===== src/rtl/lsu_rmw.sv =====
// lsu_rmw: byte/half/word load-store unit over a word-only memory.
// Sub-word stores do a read-modify-write; loads are lane-extracted and extended.
module lsu_rmw #(
  parameter int NUMWORDS  = 4096,
  parameter int DATAWIDTH = 32,
  localparam int AW = $clog2(NUMWORDS) + 1
) (
  input  logic                 clk_i,
  input  logic                 rst_i,
  input  logic                 req_valid_i,
  output logic                 req_ready_o,
  input  logic                 req_we_i,
  input  logic [1:0]           req_size_i,
  input  logic                 req_unsigned_i,
  input  logic [31:0]          req_addr_i,
  input  logic [DATAWIDTH-1:0] req_wdata_i,
  output logic                 resp_valid_o,
  output logic [DATAWIDTH-1:0] resp_rdata_o,
  output logic                 resp_err_o,
  output logic                 mem_re_o,
  output logic [AW-1:0]        mem_raddr_o,
  input  logic [DATAWIDTH-1:0] mem_rdata_i,
  output logic                 mem_we_o,
  output logic [AW-1:0]        mem_waddr_o,
  output logic [DATAWIDTH-1:0] mem_wdata_o
);
  typedef enum logic [1:0] {IDLE, ACCESS, WRITE, RESP} state_t;
  localparam logic [31:0] NW = 32'(NUMWORDS);
  state_t state_q, state_d;
  logic we_q, we_d, uns_q, uns_d;
  logic [1:0] size_q, size_d, off_q, off_d;
  logic [AW-1:0] idx_q, idx_d, mem_raddr_q, mem_raddr_d, mem_waddr_q, mem_waddr_d;
  logic [DATAWIDTH-1:0] wdata_q, wdata_d, resp_rdata_q, resp_rdata_d, mem_wdata_q, mem_wdata_d;
  logic resp_valid_q, resp_valid_d, resp_err_q, resp_err_d, mem_re_q, mem_re_d, mem_we_q, mem_we_d;
  logic req_err;
  logic [DATAWIDTH-1:0] sh, ld, mask, merged;
  assign req_err = (req_size_i == 2'b11) || (req_size_i == 2'b01 && req_addr_i[0])
                || (req_size_i == 2'b10 && |req_addr_i[1:0]) || ({2'b00, req_addr_i[31:2]} >= NW);
  // Lane shift by byte offset; halves are always 2-aligned so the same shift serves them.
  assign sh     = mem_rdata_i >> {off_q, 3'b000};
  assign ld     = size_q == 2'b00 ? {{24{~uns_q & sh[7]}}, sh[7:0]}
                : size_q == 2'b01 ? {{16{~uns_q & sh[15]}}, sh[15:0]} : mem_rdata_i;
  assign mask   = (size_q == 2'b00 ? 32'h0000_00ff : 32'h0000_ffff) << {off_q, 3'b000};
  assign merged = (mem_rdata_i & ~mask)
                | ((size_q == 2'b00 ? {4{wdata_q[7:0]}} : {2{wdata_q[15:0]}}) & mask);
  always_comb begin
    state_d      = state_q;
    we_d         = we_q;
    uns_d        = uns_q;
    size_d       = size_q;
    off_d        = off_q;
    idx_d        = idx_q;
    wdata_d      = wdata_q;
    resp_valid_d = 1'b0;
    resp_rdata_d = '0;
    resp_err_d   = 1'b0;
    mem_re_d     = 1'b0;
    mem_raddr_d  = '0;
    mem_we_d     = 1'b0;
    mem_waddr_d  = '0;
    mem_wdata_d  = '0;
    unique case (state_q)
      IDLE: if (req_valid_i) begin
        we_d    = req_we_i;
        uns_d   = req_unsigned_i;
        size_d  = req_size_i;
        off_d   = req_addr_i[1:0];
        idx_d   = req_addr_i[AW+1:2];
        wdata_d = req_wdata_i;
        state_d = req_err ? RESP : ACCESS;
        resp_valid_d = req_err;
        resp_err_d   = req_err;
        mem_we_d     = !req_err && req_we_i && req_size_i == 2'b10;
        mem_waddr_d  = mem_we_d ? req_addr_i[AW+1:2] : '0;
        mem_wdata_d  = mem_we_d ? req_wdata_i : '0;
        mem_re_d     = !req_err && !mem_we_d;
        mem_raddr_d  = mem_re_d ? req_addr_i[AW+1:2] : '0;
      end
      ACCESS: begin
        state_d      = (we_q && size_q != 2'b10) ? WRITE : RESP;
        resp_valid_d = state_d == RESP;
        resp_rdata_d = we_q ? '0 : ld;
        mem_we_d     = state_d == WRITE;
        mem_waddr_d  = mem_we_d ? idx_q : '0;
        mem_wdata_d  = mem_we_d ? merged : '0;
      end
      WRITE: begin
        state_d      = RESP;
        resp_valid_d = 1'b1;
      end
      RESP: state_d = IDLE;
    endcase
  end
  always_ff @(posedge clk_i or posedge rst_i) begin
    if (rst_i) begin
      state_q      <= IDLE;
      we_q         <= 1'b0;
      uns_q        <= 1'b0;
      size_q       <= '0;
      off_q        <= '0;
      idx_q        <= '0;
      wdata_q      <= '0;
      resp_valid_q <= 1'b0;
      resp_rdata_q <= '0;
      resp_err_q   <= 1'b0;
      mem_re_q     <= 1'b0;
      mem_raddr_q  <= '0;
      mem_we_q     <= 1'b0;
      mem_waddr_q  <= '0;
      mem_wdata_q  <= '0;
    end else begin
      state_q      <= state_d;
      we_q         <= we_d;
      uns_q        <= uns_d;
      size_q       <= size_d;
      off_q        <= off_d;
      idx_q        <= idx_d;
      wdata_q      <= wdata_d;
      resp_valid_q <= resp_valid_d;
      resp_rdata_q <= resp_rdata_d;
      resp_err_q   <= resp_err_d;
      mem_re_q     <= mem_re_d;
      mem_raddr_q  <= mem_raddr_d;
      mem_we_q     <= mem_we_d;
      mem_waddr_q  <= mem_waddr_d;
      mem_wdata_q  <= mem_wdata_d;
    end
  end
  assign req_ready_o  = state_q == IDLE;
  assign resp_valid_o = resp_valid_q;
  assign resp_rdata_o = resp_rdata_q;
  assign resp_err_o   = resp_err_q;
  assign mem_re_o     = mem_re_q;
  assign mem_raddr_o  = mem_raddr_q;
  assign mem_we_o     = mem_we_q;
  assign mem_waddr_o  = mem_waddr_q;
  assign mem_wdata_o  = mem_wdata_q;
endmodule


===== config.mk =====
export PLATFORM = asap7
export DESIGN_NAME = lsu_rmw
export DESIGN_NICKNAME = d
export VERILOG_FILES = /design/src/rtl/lsu_rmw.sv
export SDC_FILE = /design/constraint.sdc
export NUM_CORES = 1
export LEC_CHECK = 0
export BUFFER_PORTS_ARGS = -buffer_cell BUFx2_ASAP7_75t_R
export CAP_MARGIN = 0
export CORE_UTILIZATION = 40
export CORNER = TC
export CTS_BUF_LIST = BUFx8_ASAP7_75t_R
export CTS_CLUSTER_DIAMETER = 40
export DETAILED_ROUTE_END_ITERATION = 10
export GPL_TIMING_DRIVEN = 0
export SLEW_MARGIN = 10
export SYNTH_ARGS = -nofsm -noshare
export SYNTH_HDL_FRONTEND = slang
export SYNTH_SLANG_ARGS = --single-unit

===== constraint.sdc =====
# times in ps, capacitances in fF
create_clock -name clk_i -period 870 [get_ports clk_i]
set_clock_uncertainty 10 [all_clocks]
set_input_delay 87 -clock clk_i [delete_from_list [all_inputs] [get_ports clk_i]]
set_output_delay 87 -clock clk_i [all_outputs]
set_load 10 [all_outputs]

==> results of run 1 <==
layout by cell type (no fill, tap or decap), types with 2 or more instances in the layout:
cell and count:
OR2x2 3, INVx4 2, INVx6 4, AO21x1 99, AO21x2 12, AO222x2 7, AND3x1 7, INVx3 3
OA211x2 10, BUFx8 18, DFFASRHQNx1 130, OA21x2 63, INVx5 2, NAND2x1 18, AOI221x1 8, OA22x2 7
BUFx3 3, NOR2x1 9, AO22x2 27, AOI211x1 8, BUFx2 225, INVx1 128, CKINVDCx5p33 3, AND2x2 44
OR3x1 5, OR4x1 6, TIEHIx1 130, BUFx6f 5, AO221x1 2
power by group:
group | total, uW | internal, uW | switching, uW
clock | 163 | 80.1 | 82.9
sequential | 238 | 209 | 29.0
combinational | 434 | 176 | 258
stage by stage:
stage,worst slack (ps),total power (uW),cell area (sq um)
5_1_grt,445.8,862.4,123.7
2_1_floorplan,422.8,593.5,100.0
4_1_cts,464.1,836.9,123.7
6_report,463.1,835.1,123.7
3_5_place_dp,511.9,675.8,118.3
3_3_place_gp,300.4,674.3,117.5
kinds of logic (layout without fill, tap and decap cells):
| kind of cell | count (synthesis) | count (layout) | share of synthesized area, % |
|---|---|---|---|
| AO/OA/AOI/OAI | 245 | 245 | 29.08 |
| buffers and inverters | 168 | 397 | 9.405 |
| flip-flops | 130 | 130 | 52.20 |
| AND/OR/NAND/NOR | 96 | 96 | 9.220 |
| other | 2 | 131 | 0.09266 |
path summary, 6_finish.rpt:
kind | from | cells after the start | to | slack [ps]
min reg2reg | idx_q[12]$_DFFE_PP0P_ | 1 | mem_waddr_o[12]$_DFF_PP0_ | 51
max | state_q[0]$_DFFE_PP0P_ | 4 | req_ready_o | 463
min in group clk_i | req_wdata_i[25] | 2 | mem_wdata_o[25]$_DFF_PP0_ | 31
max in group asynchronous | rst_i | 4 | wdata_q[12]$_DFFE_PP0P_ | 679
min | rst_i | 2 | mem_raddr_o[10]$_DFF_PP0_ | 30
max reg2reg | state_q[0]$_DFFE_PP0P_ | 7 | mem_wdata_o[18]$_DFF_PP0_ | 525
sequential cells by signal, indices dropped and copies added (netlist names):
signal / flops
idx_q: 13
mem_raddr_o: 12
mem_re_o: 1
mem_waddr_o: 13
mem_wdata_o: 32
mem_we_o: 1
off_q: 2
resp_err_o: 1
resp_rdata_o: 32
resp_valid_o: 1
size_q: 2
state_q: 2
uns_q: 1
wdata_q: 16
we_q: 1
final cells by class:
| type | count | area (sq um) | share of cell area, % |
|---|---|---|---|
| timing repair buffer | 197 | 14.97 | 12.10 |
| clock inverter | 14 | 2.260 | 1.826 |
| tie | 131 | 5.730 | 4.631 |
| multi-input combinational | 341 | 36.16 | 29.22 |
| inverter | 130 | 5.745 | 4.642 |
| buffer | 38 | 3.178 | 2.569 |
| clock buffer | 18 | 3.149 | 2.545 |
| tap | 112 | 3.266 | 2.639 |
| sequential | 130 | 49.28 | 39.83 |
critical path, cell delays in order (launching register included):
cell	delay, ps
DFFASRHQNx1	82
NAND2x1	33
INVx1	39
BUFx2	45
BUFx2	43
metal layers:
layer | share of wire, % | vias to the layer above | global-route usage (%)
M2 | 36 | 4009 | 22.53
M3 | 47 | 490 | 19.68
M6 | 0 | 0 | 0
M1 | - | 2691 | -
M5 | 5.5 | 2 | 3.826
M4 | 11 | 118 | 4.619
M7 | 0 | - | 0
==> impl_metrics.json, run 1 <==
{
  "gp_congestion": 0.5936,
  "setup_viol": 0,
  "numCtsBuffers": 17,
  "synthCells": 641,
  "grt_use_total_pct": 10.25,
  "routed_wl_um": 2537,
  "period_minus_slack_ps": 406.9,
  "clk_latency_ps": 65,
  "ys_top_cells_by_count": "DFFASRHQNx1 (130), INVx1 (129), AO21x1 (99)",
  "p_per_area_mw_per_mm2": 6749,
  "vias_per_cell": 6.580,
  "crit_fanout": 10,
  "m3WireLength_um": 1186,
  "htree_num_levels": 4,
  "grt_pass1_vias": 6847,
  "maxCapViolCount": 0,
  "cts_sinks": 130,
  "ys.flop_type": "DFFASRHQNx1",
  "m2Wirelength_um": 925,
  "yosysMostFrequentCell": "DFFASRHQNx1",
  "place_hpwl_um": 1993,
  "slew_violations": 0,
  "nNetsFinal": 1089,
  "drive_above_1_share_pct": 44.54,
  "setup_tns_ps": 0,
  "ios": 198,
  "start_kind": "flop",
  "fin_cells": 1111,
  "dieArea_sq_um": 301.4,
  "async_flop_share_pct": 100.0,
  "cts_setup_buffers": 0,
  "drt-pass1-iter-count": 4,
  "grt_first_pass_wirelength_um": 3796,
  "grt_max_degree": 52,
  "max-vdd-ir-drop_mv": 1.745,
  "final_util_pct": 53.36,
  "outcome": "finished clean",
  "rows": 56,
  "vias": 7310,
  "syn2layout_area_growth_pct": 31.07,
  "leakagePower_uw": 0.09130,
  "cts_resized": 0,
  "slew_headroom_pct": 58.73,
  "syn-cell-area_sq_um": 94.41,
  "coreArea_sq_um": 231.9,
  "avgSynthCellArea_sq_um": 0.1473,
  "synthDominantCellAreaShare_pct": 52.20,
  "fin_crit_sh_pct": 46.77,
  "worstPathRequired_ps": 773,
  "drtIter0Drc": 196,
  "netlist_top_cells_area": "DFFASRHQNx1 (52%), AO21x1 (9.2%), OA21x2 (6.8%), INVx1 (6.0%), AO22x2 (4.2%)",
  "die_h_um": 17.36,
  "fill_cells": 1305,
  "wl_m4_um": 285,
  "min_path_type": "primary input to asynchronous set/reset pin",
  "cp_data_arrival_time_ps": 310,
  "ys_types": 31,
  "whs_ps": 29.82,
  "tightest_slew_ps": 132.1,
  "yosysSeqAreaShare_pct": 52.20,
  "antennaDiodeCount": 0,
  "placedCellCount": 1079,
  "post-route-drc-count": 0,
  "critPathKind": "flop to output port",
  "clockBufferDepth": 2,
  "ctsHoldBuffers": 0,
  "grt-ovfl-total": 0,
  "die_x_um": 17.36,
  "cts_root_buf": "BUFx8",
  "max_clock_freq_mhz": 2458,
  "rsz0062_at_grt": "false",
  "yosysTopAreaCell": "DFFASRHQNx1",
  "clk_pin_slew_ps": 18,
  "critPathCaptureType": "output port",
  "cts_tree": "built",
  "wire_per_inst_um": 2.284,
  "synth_seq_cells": 130,
  "ys_warn_count": 1,
  "io_buffer_count": 195,
  "final_hold_viol_count": 0,
  "final_antenna_net_count": 0,
  "start_util_pct": 40.71
}
Note: power is estimated with default switching activity, not from simulation.
==> inputs of run 2 (changes only) <==
PLACE_DENSITY = 0.67   (was not set)
clock period = 330 ps   (was 870 ps; I/O delays follow)
==> impl_metrics.json, run 2 (synthesis gave the netlist of run 1 again) <==
{
  "outcome": "finished clean",
  "vias": 8075,
  "antennaDiodeCount": 0,
  "cts_sinks": 130,
  "nNetsFinal": 1224,
  "final_util_pct": 58.07,
  "vias_per_cell": 6.481,
  "r2r_start": "state_q[0]$_DFFE_PP0P_",
  "htree_num_levels": 4,
  "r2r_setup_slack_ps": 13,
  "syn2layout_area_growth_pct": 42.62,
  "clockBufferDepth": 2,
  "rows": 56,
  "ff2ff_path_depth": 7,
  "drt-pass1-iter-count": 4,
  "die_x_um": 17.36,
  "grt_use_total_pct": 10.35,
  "io_buffer_count": 195,
  "min_to": "mem_wdata_o[4]$_DFF_PP0_",
  "cts_root_buf": "BUFx8",
  "post-route-drc-count": 0,
  "fin_ws_ps": 13.41,
  "clk_pin_slew_ps": 18,
  "final_area_sq_um": 134.6,
  "min_path_type": "primary input to flop",
  "gp_congestion": 0.5757,
  "crit_fanout": 16,
  "rsz0062_at_grt": "false",
  "maxCapViolCount": 0,
  "period_minus_slack_ps": 316.6,
  "min_from": "req_wdata_i[4]",
  "timing.rr.end": "resp_rdata_o[28]$_DFF_PP0_",
  "final_antenna_net_count": 0,
  "max-vdd-ir-drop_mv": 5.379,
  "cts_tree": "built",
  "grt_max_degree": 56,
  "cp_data_arrival_time_ps": 352,
  "post_dp_cell_area_sq_um": 118.4,
  "numCtsBuffers": 17,
  "drtIter0Drc": 149,
  "critPathCaptureType": "flop",
  "worstPathRequired_ps": 365,
  "fin_cells": 1246,
  "start_util_pct": 40.71,
  "slew_violations": 0,
  "max_clock_freq_mhz": 3159,
  "tightest_slew_ps": 97.58,
  "leakagePower_uw": 0.1012,
  "slew_headroom_pct": 69.50,
  "clk_latency_ps": 64,
  "final_hold_viol_count": 0,
  "setup_viol": 0,
  "routed_wl_um": 2599,
  "placedCellCount": 1079,
  "start_kind": "flop",
  "ios": 198,
  "grt_first_pass_wirelength_um": 3878,
  "coreArea_sq_um": 231.9,
  "die_h_um": 17.36,
  "layout_common_cells": "BUFx2 (355), DFFASRHQNx1 (130), TIEHIx1 (130), INVx1 (127), AO21x1 (99)",
  "grt_pass1_vias": 7373,
  "place_hpwl_um": 1935,
  "p_per_area_mw_per_mm2": 16680,
  "dieArea_sq_um": 301.4,
  "post-place-ws_ps": -8.685,
  "worstHoldPathCells": 3,
  "fin_crit_sh_pct": 95.94,
  "grt-ovfl-total": 0,
  "drive_above_1_share_pct": 51.41,
  "wire_per_inst_um": 2.086,
  "critPathKind": "flop to flop",
  "mostFrequentLayoutCell": "BUFx2"
}
[run 2: cell count changes in the layout (fill, tap and decap cells not counted), moves of 2 or more]
cell / previous run / this run
BUFx3: 3 / 8
INVx5: 2 / 0
BUFx2: 225 / 355
INVx2: 1 / 3
CKINVDCx6p67: 0 / 3
[run 2: power breakdown]
part	switching (uW)	leakage [uW]	total (uW)	internal [uW]
clock network	230	0.00625	437	207
logic	694	0.0746	1190	491
registers	73.0	0.0204	623	550
total	997	0.101	2250	1250
[run 2: worst max-delay path, stage by stage (launching register included)]
cell         delay, ps
DFFASRHQNx1         65
BUFx3               31
INVx1               11
AND3x1              24
BUFx2               30
AND3x1              30
AND4x2              62
AO21x1              27
[run 2: cell type report]
class | count | area [sq um]
Buffer | 37 | 3.135
Clock buffer | 17 | 2.974
Clock inverter | 15 | 3.149
Fill cell | 1237 | 97.23
Inverter | 130 | 5.759
Multi-Input combinational cell | 341 | 36.30
Sequential cell | 130 | 49.28
Tap cell | 112 | 3.266
Tie cell | 131 | 5.730
Timing Repair Buffer | 333 | 25.05
[run 2: timing repair]
item	4_1_cts	5_1_grt
setup buffers	1	1
gates resized for setup	4	3
endpoints found under the setup margin	46	27
endpoints found under the hold margin	139	14
hold buffers	121	13
pin swaps	0	1
[run 2: routing by layer]
| metal | routed length [um] | track usage, % | share of wire [%] |
|---|---|---|---|
| M7 | 0 | 0 | 0 |
| M6 | 0 | 0 | 0 |
| M5 | 89 | 2.846 | 3.4 |
| M4 | 313 | 3.607 | 12 |
| M3 | 1262 | 21.05 | 49 |
| M2 | 933 | 23.23 | 36 |
[run 2: worst max path at each step]
stage                                 startpoint                          to  depth (start not counted)  slack, ps
after CTS                  size_q[1]$_DFFE_PP0P_    mem_wdata_o[0]$_DFF_PP0_                          7        0.3
after global routing      state_q[1]$_DFFE_PP0P_    mem_wdata_o[0]$_DFF_PP0_                          7          6
after detailed placement  state_q[0]$_DFFE_PP0P_    mem_wdata_o[0]$_DFF_PP0_                          7         -9
after floorplan           state_q[0]$_DFFE_PP0P_    mem_wdata_o[0]$_DFF_PP0_                          7         32
final                     state_q[0]$_DFFE_PP0P_  resp_rdata_o[28]$_DFF_PP0_                          7         13
after global placement    state_q[0]$_DFFE_PP0P_    mem_wdata_o[0]$_DFF_PP0_                          7         -6
[run 2: through the flow]
step           hold slack (ps)  setup TNS, ps  power (uW)
6_report                 1.446              0        2246
5_1_grt                0.06617              0        2317
4_1_cts                0.07897              0        2234
3_5_place_dp             41.64         -50.69        1773
3_3_place_gp             46.26         -20.55        1764
2_1_floorplan            29.38              0        1564
==> inputs of run 3 (changes only) <==
PLACE_DENSITY = not set   (was 0.67)
clock period = 300 ps   (was 330 ps; I/O delays follow)
==> impl_metrics.json, run 3 (synthesis gave the netlist of run 1 again) <==
{
  "outcome": "finished clean",
  "min_path_type": "primary input to flop",
  "cp_data_arrival_time_ps": 328,
  "nNetsFinal": 1237,
  "grt-ovfl-total": 0,
  "dieArea_sq_um": 301.4,
  "place_hpwl_um": 1957,
  "drt-pass1-iter-count": 3,
  "final_antenna_net_count": 0,
  "slew_headroom_pct": 60.42,
  "leakagePower_uw": 0.1032,
  "seqPwrFrac_pct": 27.3,
  "switching_share_pct": 43.86,
  "tightest_slew_ps": 126.7,
  "setup_viol": 0,
  "fin_crit_sh_pct": 97.61,
  "clk_latency_ps": 65,
  "critPathCaptureType": "flop",
  "clkPwrFrac_pct": 18.7,
  "cts_tree": "built",
  "crit_fanout": 10,
  "multi_input_area_sq_um": 36.51,
  "slew_violations": 0,
  "die_x_um": 17.36,
  "m2Wirelength_um": 962,
  "grt_first_pass_wirelength_um": 3984,
  "p_int_uw": 1403,
  "m3WireLength_um": 1252,
  "numCtsBuffers": 17,
  "crit_family": "compound AO/OA/AOI/OAI gates",
  "gp_congestion": 0.6018,
  "antennaDiodeCount": 0,
  "post-place-ws_ps": -34.50,
  "syn2layout_area_growth_pct": 43.37,
  "wire_per_inst_um": 2.057,
  "register_area_sq_um": 49.28,
  "p_per_area_mw_per_mm2": 18460,
  "rsz0062_at_grt": "false",
  "routed_wl_um": 2590,
  "htree_num_levels": 4,
  "start_util_pct": 40.71,
  "final_util_pct": 58.37,
  "period_minus_slack_ps": 292.8,
  "clk_pin_slew_ps": 17,
  "drtIter0Drc": 195,
  "path_buf_inv": 3,
  "die_h_um": 17.36,
  "setup_tns_ps": 0,
  "maxCapViolCount": 0,
  "worstPathRequired_ps": 336,
  "switching_power_uw": 1096,
  "critPathKind": "flop to flop",
  "coreArea_sq_um": 231.9,
  "clockBufferDepth": 2,
  "combinationalPowerShare_pct": 54.0,
  "post-route-drc-count": 0,
  "crit_path_cell_trace": "BUFx3 -> INVx3 -> AO21x2 -> OR3x1 -> BUFx2 -> AOI221x1 -> AO21x1",
  "cts_root_buf": "BUFx8",
  "layout_common_cells": "BUFx2 (353), DFFASRHQNx1 (130), TIEHIx1 (130), INVx1 (126), AO21x1 (98)",
  "grt_max_degree": 52,
  "start_kind": "flop",
  "grt_use_total_pct": 10.55,
  "max_stage_delay_ps": 55,
  "fill_cells": 1298,
  "fin_ws_ps": 7.165,
  "whs_ps": 1.014,
  "cts_sinks": 130,
  "crit_slowest_cell": "DFFASRHQNx1",
  "drive_above_1_share_pct": 52.40,
  "final_hold_viol_count": 0,
  "max_clock_freq_mhz": 3415,
  "max-vdd-ir-drop_mv": 5.420,
  "total_power_uw": 2499,
  "wl_m4_um": 271,
  "rows": 56,
  "mostFrequentLayoutCell": "BUFx2",
  "grt_pass1_vias": 7278,
  "vias_per_cell": 6.297,
  "vias": 7928,
  "io_buffer_count": 195,
  "ios": 198
}
## run 3: cell types whose count changed in the layout (fill, tap and decap cells not counted), sizes merged
cell / delta
CKINVDC: -3
INV: +2
BUF: +14
## run 3: area by class of cell
| type | instances | area share, % |
|---|---|---|
| clock buffer | 18 | 2.327 |
| clock inverter | 14 | 1.702 |
| multi-input combinational | 341 | 26.97 |
| tie | 131 | 4.234 |
| sequential | 130 | 36.41 |
| buffer | 36 | 2.338 |
| tap | 112 | 2.413 |
| inverter | 130 | 4.277 |
| timing repair buffer | 347 | 19.33 |
## run 3: power by group through the flow
stage	combinational, uW	clock (uW)	sequential, uW
2_1_floorplan	1030	0	686
4_1_cts	1340	474	683
3_3_place_gp	1250	0	701
5_1_grt	1400	491	690
3_5_place_dp	1260	0	701
6_report	1350	468	682
## run 3: final timing paths
kind                       slack (ps)                   from  cells after the start                         end
max                                 7  size_q[1]$_DFFE_PP0P_                      7    mem_wdata_o[9]$_DFF_PP0_
min                                 1        mem_rdata_i[29]                      3  resp_rdata_o[29]$_DFF_PP0_
max reg2reg                         7  size_q[1]$_DFFE_PP0P_                      7    mem_wdata_o[9]$_DFF_PP0_
min reg2reg                        51  idx_q[12]$_DFFE_PP0P_                      1   mem_waddr_o[12]$_DFF_PP0_
max in group asynchronous         127                  rst_i                      6      wdata_q[9]$_DFFE_PP0P_
min in group asynchronous           9                  rst_i                      4   mem_wdata_o[28]$_DFF_PP0_
## run 3: worst reg2reg max path: stages (launching register included)
cell,delay [ps]
DFFASRHQNx1,55
BUFx3,28
INVx3,20
AO21x2,37
OR3x1,33
BUFx2,36
AOI221x1,33
AO21x1,23
## run 3: metal layers
layer / vias to the layer above / GRT usage, % / share of wire, %
M3: 549 / 20.92 / 48
M1: 2986 / - / -
M7: - / 0 / 0
M6: 0 / 0 / 0
M2: 4281 / 24.56 / 37
M5: 0 / 2.913 / 4.0
M4: 112 / 3.425 / 10
## run 3: what timing repair did
item	in CTS	in global routing
gates resized for setup	14	6
hold buffers	134	4
endpoints found under the setup margin	111	85
setup buffers	8	4
hold endpoints to repair	162	4
pin swaps	1	4
## run 3: through the flow
step | area [sq um] | std cells
floorplan | 100.1 | 770
global placement | 117.5 | 1077
detailed placement | 118.3 | 1079
CTS | 134.6 | 1252
global route | 135.3 | 1259
finish | 135.3 | 1259
